===== src/rtl/util_cpack2_timestamp_check_if.sv =====
// Packed-word write stream between the timestamp inserter, this checker and the DMA write FIFO.
// Master drives the word; slave reports overflow back.
interface util_cpack2_timestamp_check_if #(
  parameter int unsigned DW = 64
);
  logic          wr_en;
  logic          wr_sync;
  logic [DW-1:0] wr_data;
  logic          wr_overflow;

  modport master (
    output wr_en,
    output wr_sync,
    output wr_data,
    input  wr_overflow
  );

  modport slave (
    input  wr_en,
    input  wr_sync,
    input  wr_data,
    output wr_overflow
  );
endinterface


===== src/rtl/util_cpack2_timestamp_check.sv =====
// Timestamp framing checker: forwards the stream with one cycle latency and verifies timestamps.
// Optional UTIL_CPACK2_TIMESTAMP_CHECK_STRIP_EN removes timestamp words from the output stream.
module util_cpack2_timestamp_check #(
  parameter int unsigned NUM_OF_CHANNELS     = 4,
  parameter int unsigned SAMPLES_PER_CHANNEL = 1,
  parameter int unsigned SAMPLE_DATA_WIDTH   = 16
) (
  input  logic                                dma_clk,
  input  logic                                dma_resetn,
  input  logic [31:0]                         timestamp_every,
  input  logic [63:0]                         timestamp_increment,
  input  logic                                error_clear,
  util_cpack2_timestamp_check_if.slave        in_wr,
  util_cpack2_timestamp_check_if.master       out_wr,
  output logic                                ts_locked,
  output logic [63:0]                         ts_last,
  output logic                                ts_error_pulse,
  output logic [31:0]                         ts_error_count
);

  // The timestamp occupies the low 64 bits, so the packed word must be at least that wide.
  localparam int unsigned DW = NUM_OF_CHANNELS * SAMPLES_PER_CHANNEL * SAMPLE_DATA_WIDTH;

  typedef enum logic [1:0] {StBypass, StHunt, StData, StTs} state_e;

  state_e          state_q, state_d;
  logic [31:0]     frame_len_q, frame_len_d;
  logic [31:0]     cnt_q, cnt_d;
  logic [63:0]     ts_last_q, ts_last_d;
  logic [31:0]     err_cnt_q, err_cnt_d;
  logic            err_pulse_q;
  logic            locked_q, locked_d;
  logic            out_en_q, out_sync_q;
  logic [DW-1:0]   out_data_q;

  logic            bypass;
  logic            ts_word;
  logic            err;
  logic            strip;
  logic            fwd;
  logic            fwd_sync;
  logic [63:0]     in_ts;
  logic [63:0]     ts_expect;

  assign in_wr.wr_overflow = out_wr.wr_overflow;

  assign bypass    = (timestamp_every == 32'd0);
  assign in_ts     = in_wr.wr_data[63:0];
  assign ts_expect = ts_last_q + timestamp_increment;

  // Framing FSM; ts_word marks the current input word as a timestamp to be latched.
  always_comb begin
    state_d     = state_q;
    frame_len_d = frame_len_q;
    cnt_d       = cnt_q;
    ts_last_d   = ts_last_q;
    ts_word     = 1'b0;
    err         = 1'b0;
    if (bypass) begin
      state_d = StBypass;
    end else begin
      unique case (state_q)
        StBypass: state_d = StHunt;
        StHunt: begin
          if (in_wr.wr_en && in_wr.wr_sync) begin
            ts_word = 1'b1;
            state_d = StData;
          end
        end
        StData: begin
          if (in_wr.wr_en) begin
            if (in_wr.wr_sync) begin
              // Early timestamp: framing error, resynchronise on this word without comparing.
              ts_word = 1'b1;
              err     = 1'b1;
            end else begin
              cnt_d = cnt_q + 32'd1;
              if (cnt_d == frame_len_q) begin
                state_d = StTs;
              end
            end
          end
        end
        StTs: begin
          if (in_wr.wr_en) begin
            ts_word = 1'b1;
            err     = (in_ts != ts_expect);
            state_d = StData;
          end
        end
        default: state_d = StHunt;
      endcase
    end
    if (ts_word) begin
      ts_last_d   = in_ts;
      frame_len_d = timestamp_every;
      cnt_d       = 32'd0;
    end
  end

  assign locked_d = (state_d == StData) || (state_d == StTs);

  // Saturating error counter; a coincident clear still records the new error.
  always_comb begin
    err_cnt_d = err_cnt_q;
    if (error_clear) begin
      err_cnt_d = {31'd0, err};
    end else if (err && (err_cnt_q != 32'hFFFF_FFFF)) begin
      err_cnt_d = err_cnt_q + 32'd1;
    end
  end

`ifdef UTIL_CPACK2_TIMESTAMP_CHECK_STRIP_EN
  logic pend_sync_q, pend_sync_d;

  // A stripped timestamp hands its sync flag to the next forwarded word.
  always_comb begin
    strip       = ts_word;
    fwd_sync    = in_wr.wr_sync | pend_sync_q;
    pend_sync_d = pend_sync_q;
    if (ts_word) begin
      pend_sync_d = 1'b1;
    end else if (in_wr.wr_en) begin
      pend_sync_d = 1'b0;
    end
  end

  always_ff @(posedge dma_clk or negedge dma_resetn) begin
    if (!dma_resetn) begin
      pend_sync_q <= 1'b0;
    end else begin
      pend_sync_q <= pend_sync_d;
    end
  end
`else
  always_comb begin
    strip    = 1'b0;
    fwd_sync = in_wr.wr_sync;
  end
`endif

  assign fwd = in_wr.wr_en & ~strip;

  always_ff @(posedge dma_clk or negedge dma_resetn) begin
    if (!dma_resetn) begin
      state_q     <= StHunt;
      frame_len_q <= 32'd0;
      cnt_q       <= 32'd0;
      ts_last_q   <= 64'd0;
      err_cnt_q   <= 32'd0;
      err_pulse_q <= 1'b0;
      locked_q    <= 1'b0;
      out_en_q    <= 1'b0;
      out_sync_q  <= 1'b0;
      out_data_q  <= '0;
    end else begin
      state_q     <= state_d;
      frame_len_q <= frame_len_d;
      cnt_q       <= cnt_d;
      ts_last_q   <= ts_last_d;
      err_cnt_q   <= err_cnt_d;
      err_pulse_q <= err;
      locked_q    <= locked_d;
      out_en_q    <= fwd;
      out_sync_q  <= fwd & fwd_sync;
      out_data_q  <= fwd ? in_wr.wr_data : '0;
    end
  end

  assign out_wr.wr_en   = out_en_q;
  assign out_wr.wr_sync = out_sync_q;
  assign out_wr.wr_data = out_data_q;
  assign ts_locked      = locked_q;
  assign ts_last        = ts_last_q;
  assign ts_error_pulse = err_pulse_q;
  assign ts_error_count = err_cnt_q;

endmodule


===== src/flat_wrapper.sv =====
// flat-port wrapper written by rule: the top's interface ports become plain ports
module util_cpack2_timestamp_check_flat 
#(
  parameter int unsigned NUM_OF_CHANNELS     = 4,
  parameter int unsigned SAMPLES_PER_CHANNEL = 1,
  parameter int unsigned SAMPLE_DATA_WIDTH   = 16
)
  (dma_clk, dma_resetn, timestamp_every, timestamp_increment, error_clear, ts_locked, ts_last, ts_error_pulse, ts_error_count, in_wr_wr_en, in_wr_wr_sync, in_wr_wr_data, in_wr_wr_overflow, out_wr_wr_en, out_wr_wr_sync, out_wr_wr_data, out_wr_wr_overflow);
  util_cpack2_timestamp_check_if in_wr_i ();
  util_cpack2_timestamp_check_if out_wr_i ();
  input  logic dma_clk;
  input  logic dma_resetn;
  input  logic [31:0] timestamp_every;
  input  logic [63:0] timestamp_increment;
  input  logic error_clear;
  output logic ts_locked;
  output logic [63:0] ts_last;
  output logic ts_error_pulse;
  output logic [31:0] ts_error_count;
  input wire logic [$bits(in_wr_i.wr_en)-1:0] in_wr_wr_en;
  input wire logic [$bits(in_wr_i.wr_sync)-1:0] in_wr_wr_sync;
  input wire logic [$bits(in_wr_i.wr_data)-1:0] in_wr_wr_data;
  output wire logic [$bits(in_wr_i.wr_overflow)-1:0] in_wr_wr_overflow;
  output wire logic [$bits(out_wr_i.wr_en)-1:0] out_wr_wr_en;
  output wire logic [$bits(out_wr_i.wr_sync)-1:0] out_wr_wr_sync;
  output wire logic [$bits(out_wr_i.wr_data)-1:0] out_wr_wr_data;
  input wire logic [$bits(out_wr_i.wr_overflow)-1:0] out_wr_wr_overflow;
  assign in_wr_i.wr_en = in_wr_wr_en;
  assign in_wr_i.wr_sync = in_wr_wr_sync;
  assign in_wr_i.wr_data = in_wr_wr_data;
  assign in_wr_wr_overflow = in_wr_i.wr_overflow;
  assign out_wr_wr_en = out_wr_i.wr_en;
  assign out_wr_wr_sync = out_wr_i.wr_sync;
  assign out_wr_wr_data = out_wr_i.wr_data;
  assign out_wr_i.wr_overflow = out_wr_wr_overflow;
  util_cpack2_timestamp_check #(.NUM_OF_CHANNELS(NUM_OF_CHANNELS), .SAMPLES_PER_CHANNEL(SAMPLES_PER_CHANNEL), .SAMPLE_DATA_WIDTH(SAMPLE_DATA_WIDTH)) u_core (.dma_clk(dma_clk), .dma_resetn(dma_resetn), .timestamp_every(timestamp_every), .timestamp_increment(timestamp_increment), .error_clear(error_clear), .in_wr(in_wr_i), .out_wr(out_wr_i), .ts_locked(ts_locked), .ts_last(ts_last), .ts_error_pulse(ts_error_pulse), .ts_error_count(ts_error_count));
endmodule

===== config.mk =====
export PLATFORM = asap7
export DESIGN_NAME = util_cpack2_timestamp_check_flat
export DESIGN_NICKNAME = d
export VERILOG_FILES = /design/src/rtl/util_cpack2_timestamp_check_if.sv /design/src/rtl/util_cpack2_timestamp_check.sv /design/src/flat_wrapper.sv
export SDC_FILE = /design/constraint.sdc
export NUM_CORES = 1
export LEC_CHECK = 0
export BUFFER_PORTS_ARGS = -buffer_cell BUFx4_ASAP7_75t_R
export CAP_MARGIN = 10
export CORE_ASPECT_RATIO = 1.25
export CORE_MARGIN = 0.75
export CORE_UTILIZATION = 50
export CORNER = WC
export CTS_CLUSTER_DIAMETER = 20
export DETAILED_ROUTE_END_ITERATION = 7
export GPL_ROUTABILITY_DRIVEN = 0
export PLACE_DENSITY = 0.76
export SYNTH_ARGS = -nofsm -noshare
export SYNTH_HDL_FRONTEND = slang
export SYNTH_SLANG_ARGS = --single-unit

===== constraint.sdc =====
# times in ps, capacitances in fF
create_clock -name dma_clk -period 1000 [get_ports dma_clk]
set_input_delay 200 -clock dma_clk [delete_from_list [all_inputs] [get_ports dma_clk]]
set_output_delay 200 -clock dma_clk [all_outputs]
set_load 5 [all_outputs]

==> impl_metrics.py, run 1 <==
metrics = {
    "status": {
        "status": "completed",
    },
    "route": {
        "dr_wl_m3_um": 3640,
        "wl_per_cell_um": 2.40,
        "vias": 22500,
        "drt-vias-per-instance": 7.52,
        "drtAntennaViolNets": 0,
        "wl_m2_um": 2410,
        "wirelength_um": 7190,
        "wl_m4_um": 825,
        "dr.pass1.iters": 4,
        "drtIter0Drc": 396,
        "drc": 0,
    },
    "sta": {
        "post-route-period-util": 0.992,
        "period_needed_ps": 992,
        "hold_viol_final": 0,
        "skew_ps": 13.3,
        "drv_slew": 0,
        "max_freq_ghz": 1.01,
        "maxSlewHeadroom": 0.107,
        "tightest_slew_ps": 286,
        "setup_viol": 0,
        "setup_ws_ps": 8.38,
        "rsz0062_at_grt": "true",
    },
    "final_layout": {
        "n_antenna_cell": 0,
        "fin_area_um2": 341,
        "fill_cells": 2845,
        "nNetsFinal": 2959,
        "syn_to_final_growth_pct": 24.9,
        "layout-drive-gt1-share": 0.474,
        "fin_cells": 2992,
    },
    "worst_setup_path": {
        "worstSetupStartpointType": "flop",
        "critPathCaptureType": "flop",
        "worstPathArrival_ps": 1074,
        "required_ps": 1082,
        "cp_max_fo": 8,
        "crit_type": "flop to flop",
    },
    "placed_design": {
        "place_area_um2": 334,
        "dp_hpwl_um": 5910,
        "post-place-ws_ps": -85.8,
        "place_inst": 2961,
        "numPortBuffers": 328,
    },
    "synthesis": {
        "synth-seq-cells": 229,
        "ys.warnings.count": 1,
        "synthArstFlopShare": 1.00,
        "synth-seq-area-share": 0.318,
        "avgSynthCellArea_um2": 0.132,
        "syn_inst": 2069,
        "syn-cell-area_um2": 273,
        "synth_cell_types": 43,
        "synth-main-ff-cell": "DFFASRHQNx1",
    },
    "clock_tree": {
        "cts_buffers": 14,
        "cts-root-buf": "BUFx8",
        "cts_sinks": 229,
        "htree_levels": 1,
        "clkLatencyLatePin_ps": 123,
        "ctsLongestPathBuffers": 3,
        "path_clk_slew_ps": 30,
        "cts_tree": "done",
    },
    "flow_run": {
        "cap_violations": 0,
    },
    "floorplan": {
        "ios": 331,
        "core_area_um2": 540,
        "die_area_um2": 619,
        "start_util": 0.505,
        "die_h_um": 27.6,
        "placementRows": 96,
        "die-width_um": 22.4,
    },
    "global_routing": {
        "grt_use_total": 0.136,
        "grt_start_max_net_pins": 110,
        "grt-ovfl-total": 0,
        "grt_pass1_wl_um": 11000,
        "grt_pass1_vias": 21200,
    },
    "hold_path": {
        "min-delay-path-class": "flop to flop",
    },
    "power": {
        "ir_drop_mv": 1.71,
        "power.density_nw_per_um2": 3390,
        "p_leak_nw": 3840,
    },
}
[state kept, by name, summed over array words and instances, names as in the netlist]
name / cells
u_core.cnt_q: 32
u_core.frame_len_q: 32
u_core.out_wr.wr_data: 64
u_core.out_wr.wr_en: 1
u_core.out_wr.wr_sync: 1
u_core.state_q: 1
u_core.ts_error_count: 32
u_core.ts_error_pulse: 1
u_core.ts_last: 64
u_core.ts_locked: 1
[cell usage in the layout (no fill, tap or decap), drive strengths merged, types with 4 or more instances in the layout]
cell type    n
NOR3        10
AO31         7
AO32        35
OR3         38
DFFASRHQN  229
AND4        34
AO21       218
INV        211
AOI211      17
AOI21       24
OAI22        7
NOR2        66
OAI21       46
AO211        7
XNOR2      174
AO221       28
XOR2        45
OR2         85
AND2       288
OA211       44
AOI22        5
AO22        41
NAND3       12
MAJ         15
AOI221       4
AND5        23
NAND2       65
OR4         21
OA21        57
TIEHI      229
OR5         23
AND3       103
OA31         6
BUF        576
[routing by layer]
| layer | share of wire | global-route usage | vias to the layer above |
|---|---|---|---|
| M2 | 0.34 | 0.293 | 12400 |
| M3 | 0.51 | 0.293 | 1503 |
| M4 | 0.11 | 0.0397 | 247 |
| M5 | 0.044 | 0.0373 | 2 |
| M1 | - | - | 8391 |
| M6 | 0 | 0.000101 | 0 |
| M7 | 0 | 0 | - |
[stage by stage]
stage               power, mW   util  hold WS, ps  TNS (ps)
floorplan               0.811      -         85.8      -437
global placement        0.984  0.618         91.0     -1506
detailed placement      0.993  0.618         93.0     -1991
CTS                      1.15  0.629         92.7         0
global route             1.19  0.631         96.5     -10.6
finish                   1.16  0.631         93.4         0
[where the power goes]
group / leakage, nW / total [mW] / internal, mW / switching (mW)
sequential: 493 / 0.244 / 0.212 / 0.0320
combinational: 3240 / 0.754 / 0.391 / 0.360
clock: 111 / 0.157 / 0.0813 / 0.0761
[critical path, cell delays in order, from the launching register on]
cell and delay (ps):
DFFASRHQNx1 106, INVx2 24, AND2x4 33, FAx1 37, INVx1 27, MAJx2 51, MAJx2 46, AO21x2 47
BUFx3 34, AOI221x1 51, OAI21x1 34, AO21x1 44, XNOR2x2 42, OR5x1 72, OR4x1 63, OR5x1 93
BUFx10 55, BUFx3 35, NAND2x2 13, AND3x1 37
[cell families (layout without fill, tap and decap cells)]
| kind of cell | count (synthesis) | count (layout) | synth area share |
|---|---|---|---|
| AND/OR/NAND/NOR | 768 | 768 | 0.260 |
| buffers and inverters | 286 | 789 | 0.0553 |
| other | 1 | 229 | 0.000160 |
| flip-flops | 229 | 229 | 0.318 |
| XOR/XNOR | 219 | 219 | 0.129 |
| AO/OA/AOI/OAI | 550 | 550 | 0.229 |
| adder cells (fa/ha/maj) | 16 | 16 | 0.00796 |
[layout make-up]
class,instances,area (um^2),area share
tap,192,5.60,0.0164
timing repair buffer,557,51.8,0.152
multi-input combinational,1553,172,0.504
tie,229,10.0,0.0294
inverter,208,9.14,0.0268
clock buffer,19,4.87,0.0143
clock inverter,5,0.889,0.00261
sequential,229,86.8,0.255
[synth_stat cells, drive strengths merged (6+ instances only)]
master     count  area share
AND2         288       0.092
DFFASRHQN    229        0.32
AO21         218       0.070
INV          208       0.033
XNOR2        174        0.10
AND3         103       0.033
OR2           85       0.028
BUF           78       0.022
NOR2          66       0.021
NAND2         65       0.021
OA21          57       0.021
OAI21         46       0.020
XOR2          45       0.026
OA211         44       0.019
AO22          41       0.020
OR3           38       0.012
AO32          35       0.015
AND4          34       0.013
AO221         28       0.015
AOI21         24       0.010
AND5          23      0.0098
OR5           23      0.0098
OR4           21      0.0079
AOI211        17       0.011
MAJ           15      0.0072
NAND3         12      0.0071
NOR3          10      0.0059
AO211          7      0.0060
AO31           7      0.0060
OAI22          7      0.0037
OA31           6      0.0048
[timing repair]
item | 4_1_cts | 5_1_grt
gates resized for setup | 0 | 11
endpoints found under the setup margin | 0 | 14
hold endpoints to repair | 0 | 0
hold buffers | 0 | 0
setup buffers | 0 | 5
[worst paths after layout]
path,depth (start not counted),slack (ps),start,to
max in group asynchronous,2,623,dma_resetn,u_core.cnt_q[17]$_DFFE_PN0P_
setup / recovery,19,8,u_core.ts_last[0]$_DFFE_PN0P_,u_core.ts_error_count[2]$_DFFE_PN0P_
min in group asynchronous,1,96,dma_resetn,u_core.ts_error_count[22]$_DFFE_PN0P_
hold reg to reg,1,93,u_core.ts_error_count[17]$_DFFE_PN0P_,u_core.ts_error_count[17]$_DFFE_PN0P_
hold / removal,1,93,u_core.ts_error_count[17]$_DFFE_PN0P_,u_core.ts_error_count[17]$_DFFE_PN0P_
setup reg to reg,19,8,u_core.ts_last[0]$_DFFE_PN0P_,u_core.ts_error_count[2]$_DFFE_PN0P_
Note: power is estimated with default switching activity, not from simulation.
==> run 2: changes to the inputs <==
==> constraint.sdc (replaced) <==
# times in ps, capacitances in fF
create_clock -name dma_clk -period 1000 [get_ports dma_clk]
set_input_delay 100 -clock dma_clk [delete_from_list [all_inputs] [get_ports dma_clk]]
set_output_delay 100 -clock dma_clk [all_outputs]
set_load 5 [all_outputs]
==> run 2 against run 1 <==
  * Hold slack worse by 91 ps
  * Via count is 4.0% lower
  * Sequential share of layout area is 1.2 points higher
  * Register-to-register slack better by 16 ps
  * Sequential power hardly changed
  * Maximum frequency is 1.6% higher
  * Clock-buffer cell count is 2 higher
  * Clock skew is 2.1 ps lower
  * Largest cell class unchanged
  * Largest power group unchanged
==> impl_metrics.py, run 2 (synthesized netlist as in run 1, its figures left out) <==
metrics = {
    "status": {
        "status": "completed",
    },
    "final_layout": {
        "fill_cells": 2915,
        "n_antenna_cell": 0,
        "layout_common_cells": "BUFx4, AND2x2, DFFASRHQNx1, TIEHIx1, AO21x1",
        "layout-drive-gt1-share": 0.431,
        "final_common_cell": "BUFx4",
        "nNetsFinal": 2768,
        "fin_cells": 2802,
        "syn_to_final_growth_pct": 19.0,
    },
    "placed_design": {
        "numPortBuffers": 328,
        "place_inst": 2774,
        "dp_hpwl_um": 5870,
    },
    "global_routing": {
        "grt-ovfl-total": 0,
        "grt_start_max_net_pins": 89,
        "grt_use_total": 0.134,
        "grt_pass1_wl_um": 10700,
        "grt_pass1_vias": 20300,
    },
    "clock_tree": {
        "cts_sinks": 229,
        "clkLatencyLatePin_ps": 123,
        "cts_tree": "done",
        "path_clk_slew_ps": 23,
        "ctsLongestPathBuffers": 3,
        "htree_levels": 1,
        "cts_buffers": 15,
        "cts-root-buf": "BUFx8",
    },
    "sta": {
        "maxSlewHeadroom": 0.229,
        "max_freq_ghz": 1.02,
        "setup_viol": 0,
        "rsz0062_at_grt": "false",
        "worst_hold_slack_ps": 2.67,
        "tightest_slew_ps": 247,
        "hold_viol_final": 0,
        "post-route-period-util": 0.976,
        "skew_ps": 11.1,
        "period_needed_ps": 976,
        "drv_slew": 0,
    },
    "floorplan": {
        "start_util": 0.505,
        "ios": 331,
        "placementRows": 96,
        "die-width_um": 22.4,
        "core_area_um2": 540,
        "die_h_um": 27.6,
        "die_area_um2": 619,
    },
    "flow_run": {
        "cap_violations": 0,
    },
    "hold_path": {
        "min-delay-path-class": "input pin to async pin",
    },
    "route": {
        "drc": 0,
        "wl_per_cell_um": 2.54,
        "dr.pass1.iters": 4,
        "drtIter0Drc": 405,
        "vias": 21600,
        "drtAntennaViolNets": 0,
        "drt-vias-per-instance": 7.71,
        "wirelength_um": 7110,
    },
    "worst_setup_path": {
        "worstSetupStartpointType": "flop",
        "crit_type": "flop to flop",
        "critPathCaptureType": "flop",
        "cp_max_fo": 26,
        "required_ps": 1108,
        "worstPathArrival_ps": 1084,
        "r2r_cells": 12,
    },
    "power": {
        "power.density_nw_per_um2": 3440,
        "p_leak_nw": 3530,
        "ir_drop_mv": 1.66,
    },
}
-- run 2: routing by layer --
metal | wire (um) | global-route usage | vias up
M7 | 0 | 0 | -
M6 | 0 | 0.000101 | 0
M5 | 350 | 0.0414 | 4
M4 | 842 | 0.0399 | 265
M3 | 3580 | 0.287 | 1482
M2 | 2330 | 0.287 | 11900
M1 | - | - | 8011
-- run 2: stage by stage --
step / setup slack, ps / instance area, um^2 / utilization / setup TNS [ps] / power [mW]
floorplan: -40.9 / 283 / - / -40.9 / 0.809
finish: 24.0 / 325 / 0.601 / 0 / 1.12
detailed placement: 12.8 / 319 / 0.590 / 0 / 0.947
global placement: 19.0 / 319 / 0.590 / 0 / 0.939
CTS: 13.9 / 325 / 0.601 / 0 / 1.11
global route: 5.85 / 325 / 0.601 / 0 / 1.15
-- run 2: layout make-up --
type                            instances  area (um^2)  area share
Tap cell                              192         5.60      0.0172
Clock inverter                          5        0.510     0.00157
Tie cell                              229         10.0      0.0308
Sequential cell                       229         86.8       0.267
Inverter                              208         9.11      0.0280
Timing Repair Buffer                  365         36.5       0.112
Clock buffer                           21         5.25      0.0162
Multi-Input combinational cell       1553          171       0.527
-- run 2: power by group --
group	internal [mW]	total, mW	leakage [nW]	switching [mW]
clock network	0.0874	0.166	120	0.0784
registers	0.212	0.245	493	0.0327
logic	0.354	0.706	2920	0.349
total	0.653	1.12	3530	0.460
-- run 2: worst paths after layout --
path / startpoint / end / slack (ps)
hold / removal: dma_resetn / u_core.out_wr.wr_data[34]$_DFF_PN0_ / 3
setup / recovery: u_core.ts_error_count[3]$_DFFE_PN0P_ / u_core.ts_error_count[24]$_DFFE_PN0P_ / 24
setup reg to reg: u_core.ts_error_count[3]$_DFFE_PN0P_ / u_core.ts_error_count[24]$_DFFE_PN0P_ / 24
max in group asynchronous: dma_resetn / u_core.state_q[0]$_DFF_PN1_ / 714
hold reg to reg: u_core.ts_error_count[17]$_DFFE_PN0P_ / u_core.ts_error_count[17]$_DFFE_PN0P_ / 94
min in group dma_clk: error_clear / u_core.ts_error_count[11]$_DFFE_PN0P_ / 10
-- run 2: worst max-delay path, cell delays in order, from the launching register on --
cell	delay, ps
DFFASRHQNx1	101
OR5x1	89
OR5x1	91
OR5x1	86
OR3x1	55
OR3x1	53
OR5x1	82
OR5x1	91
OR3x1	65
OR2x2	87
AND5x1	71
AO21x1	33
OA211x2	52
-- run 2: what timing repair did --
item / 4_1_cts / 5_1_grt
endpoints found under the setup margin: 0 / 11
gates resized for setup: 0 / 1
setup buffers: 0 / 1
hold buffers: 1 / 0
hold endpoints to repair: 51 / 0
==> run 3: changes to the inputs <==
BUFFER_PORTS_ARGS = -buffer_cell BUFx2_ASAP7_75t_R   (was -buffer_cell BUFx4_ASAP7_75t_R)
GPL_TIMING_DRIVEN = 0   (was default)
RECOVER_POWER = 50   (was default)
==> run 3 against run 2 <==
  * The flow now finishes with violations (slew limit)
  * Clock skew is 0.61 ps lower
  * Wire length is 2.5% higher
  * Sequential power hardly changed
  * Maximum frequency is 1.8% lower
  * Clock power is 4% lower
  * Combinational power is 0.8% lower
==> impl_metrics.py, run 3 (synthesized netlist as in run 1, its figures left out) <==
metrics = {
    "worst_setup_path": {
        "r2r_start": "u_core.ts_last[0]$_DFFE_PN0P_",
        "critPathCaptureType": "flop",
        "required_ps": 1114,
        "worstSetupStartpointType": "flop",
        "worstPathArrival_ps": 1107,
        "cp_max_fo": 5,
        "timing.critical_path.from": "u_core.ts_last[0]$_DFFE_PN0P_",
        "crit_type": "flop to flop",
    },
    "global_routing": {
        "grt_use_total": 0.137,
        "grt_start_max_net_pins": 68,
        "grt-ovfl-total": 0,
        "grt_pass1_wl_um": 10900,
        "grt_pass1_vias": 20400,
    },
    "sta": {
        "skew_ps": 10.5,
        "drv_slew": 219,
        "rsz0062_at_grt": "true",
        "post-route-period-util": 0.994,
        "maxSlewHeadroom": -0.549,
        "tightest_slew_ps": 496,
        "setup_viol": 0,
        "hold_viol_final": 0,
        "period_needed_ps": 994,
        "setup_ws_ps": 6.28,
        "max_freq_ghz": 1.01,
    },
    "clock_tree": {
        "cts-root-buf": "BUFx8",
        "ctsLongestPathBuffers": 3,
        "cts_sinks": 229,
        "htree_levels": 1,
        "path_clk_slew_ps": 23,
        "clkLatencyLatePin_ps": 124,
        "cts_buffers": 15,
        "cts_tree": "done",
    },
    "placed_design": {
        "dp_hpwl_um": 5980,
        "numPortBuffers": 328,
        "post-place-ws_ps": -87.3,
    },
    "flow_run": {
        "cap_violations": 0,
    },
    "floorplan": {
        "core_area_um2": 540,
        "die_h_um": 27.6,
        "ios": 331,
        "die_area_um2": 619,
        "start_util": 0.505,
        "die-width_um": 22.4,
        "placementRows": 96,
    },
    "hold_path": {
        "min-delay-path-class": "input pin to flop",
        "hold_start": "timestamp_every[22]",
    },
    "final_layout": {
        "fill_cells": 2887,
        "nNetsFinal": 2845,
        "fin_util": 0.595,
        "final_common_cell": "BUFx2",
        "syn_to_final_growth_pct": 17.8,
        "layout-drive-gt1-share": 0.449,
        "n_antenna_cell": 0,
        "layout_common_cells": "BUFx2, AND2x2, DFFASRHQNx1, TIEHIx1, AO21x1",
    },
    "power": {
        "p_leak_nw": 3360,
        "total_power_mw": 1.10,
        "ir_drop_mv": 1.65,
        "power.density_nw_per_um2": 3430,
    },
    "route": {
        "wl_per_cell_um": 2.53,
        "dr.pass1.iters": 4,
        "vias": 22200,
        "drt-vias-per-instance": 7.72,
        "drc": 0,
        "drtIter0Drc": 504,
        "drtAntennaViolNets": 0,
        "wirelength_um": 7280,
    },
    "status": {
        "violations": "slew limit",
        "status": "complete, but fails checks",
    },
}
run 3: cell count changes in the layout (fill, tap and decap cells not counted), sizes merged:
| cell | delta |
|---|---|
| INV | -2 |
| BUF | +75 |
run 3: critical path, stage by stage, from the launching register on:
cell	delay [ps]
DFFASRHQNx1	94
INVx2	19
AND2x4	31
FAx1	40
INVx1	26
MAJx2	49
AO221x1	51
AND2x2	38
AO32x1	62
AO221x1	62
AO21x2	57
XNOR2x2	46
OR5x1	80
OR4x1	63
OR5x1	78
BUFx6f	36
BUFx6f	32
AO21x1	34
OA211x2	52
BUFx2	30
run 3: through the flow:
step	hold slack (ps)	setup TNS, ps	instances	instance area [um^2]
2_1_floorplan	57.2	-40.9	2297	283
5_1_grt	0.684	-111	2875	321
3_5_place_dp	90.8	-1929	2820	314
3_3_place_gp	89.2	-1712	2817	313
4_1_cts	2.71	0	2866	322
6_report	7.23	0	2875	321
run 3: final timing paths:
kind	end	slack, ps	depth (start not counted)
setup / recovery	u_core.ts_error_count[5]$_DFFE_PN0P_	6	19
max in group asynchronous	u_core.state_q[0]$_DFF_PN1_	488	3
hold / removal	u_core.frame_len_q[22]$_DFFE_PN0P_	7	2
min in group asynchronous	u_core.out_wr.wr_data[34]$_DFF_PN0_	64	2
hold reg to reg	u_core.ts_error_count[17]$_DFFE_PN0P_	92	1
setup reg to reg	u_core.ts_error_count[5]$_DFFE_PN0P_	6	19
run 3: where the power goes:
part	internal, mW	leakage (nW)	switching, mW	total [mW]
registers	0.212	493	0.0310	0.244
clock network	0.0814	110	0.0771	0.159
logic	0.343	2760	0.355	0.700
total	0.636	3360	0.463	1.10
run 3: area by class of cell:
| cell class | instances | area, um^2 | area share |
|---|---|---|---|
| multi-input cells | 1553 | 171 | 0.533 |
| inverters | 208 | 9.13 | 0.0284 |
| flip-flops and latches | 229 | 86.8 | 0.270 |
| plain buffers | 72 | 6.04 | 0.0188 |
| tie cells | 229 | 10.0 | 0.0312 |
| well taps | 192 | 5.60 | 0.0174 |
| clock buffers | 19 | 4.90 | 0.0152 |
| clock inverters | 3 | 0.335 | 0.00104 |
| repair buffers | 370 | 27.3 | 0.0849 |
run 3: what timing repair did:
item | 4_1_cts | 5_1_grt
gates cloned | 0 | 2
resized for setup | 6 | 15
endpoints found under the setup margin | 34 | 32
pin swaps | 17 | 18
endpoints found under the hold margin | 44 | 0
setup buffers | 23 | 12
hold buffers | 2 | 0
run 3: routing by layer:
metal / track usage / vias up / wire (um) / share of wire
M7: 0 / - / 0 / 0
M6: 0 / 0 / 0 / 0
M5: 0.0391 / 0 / 321 / 0.044
M4: 0.0363 / 249 / 885 / 0.12
M3: 0.296 / 1600 / 3700 / 0.51
M2: 0.297 / 12200 / 2380 / 0.33
M1: - / 8161 / - / -
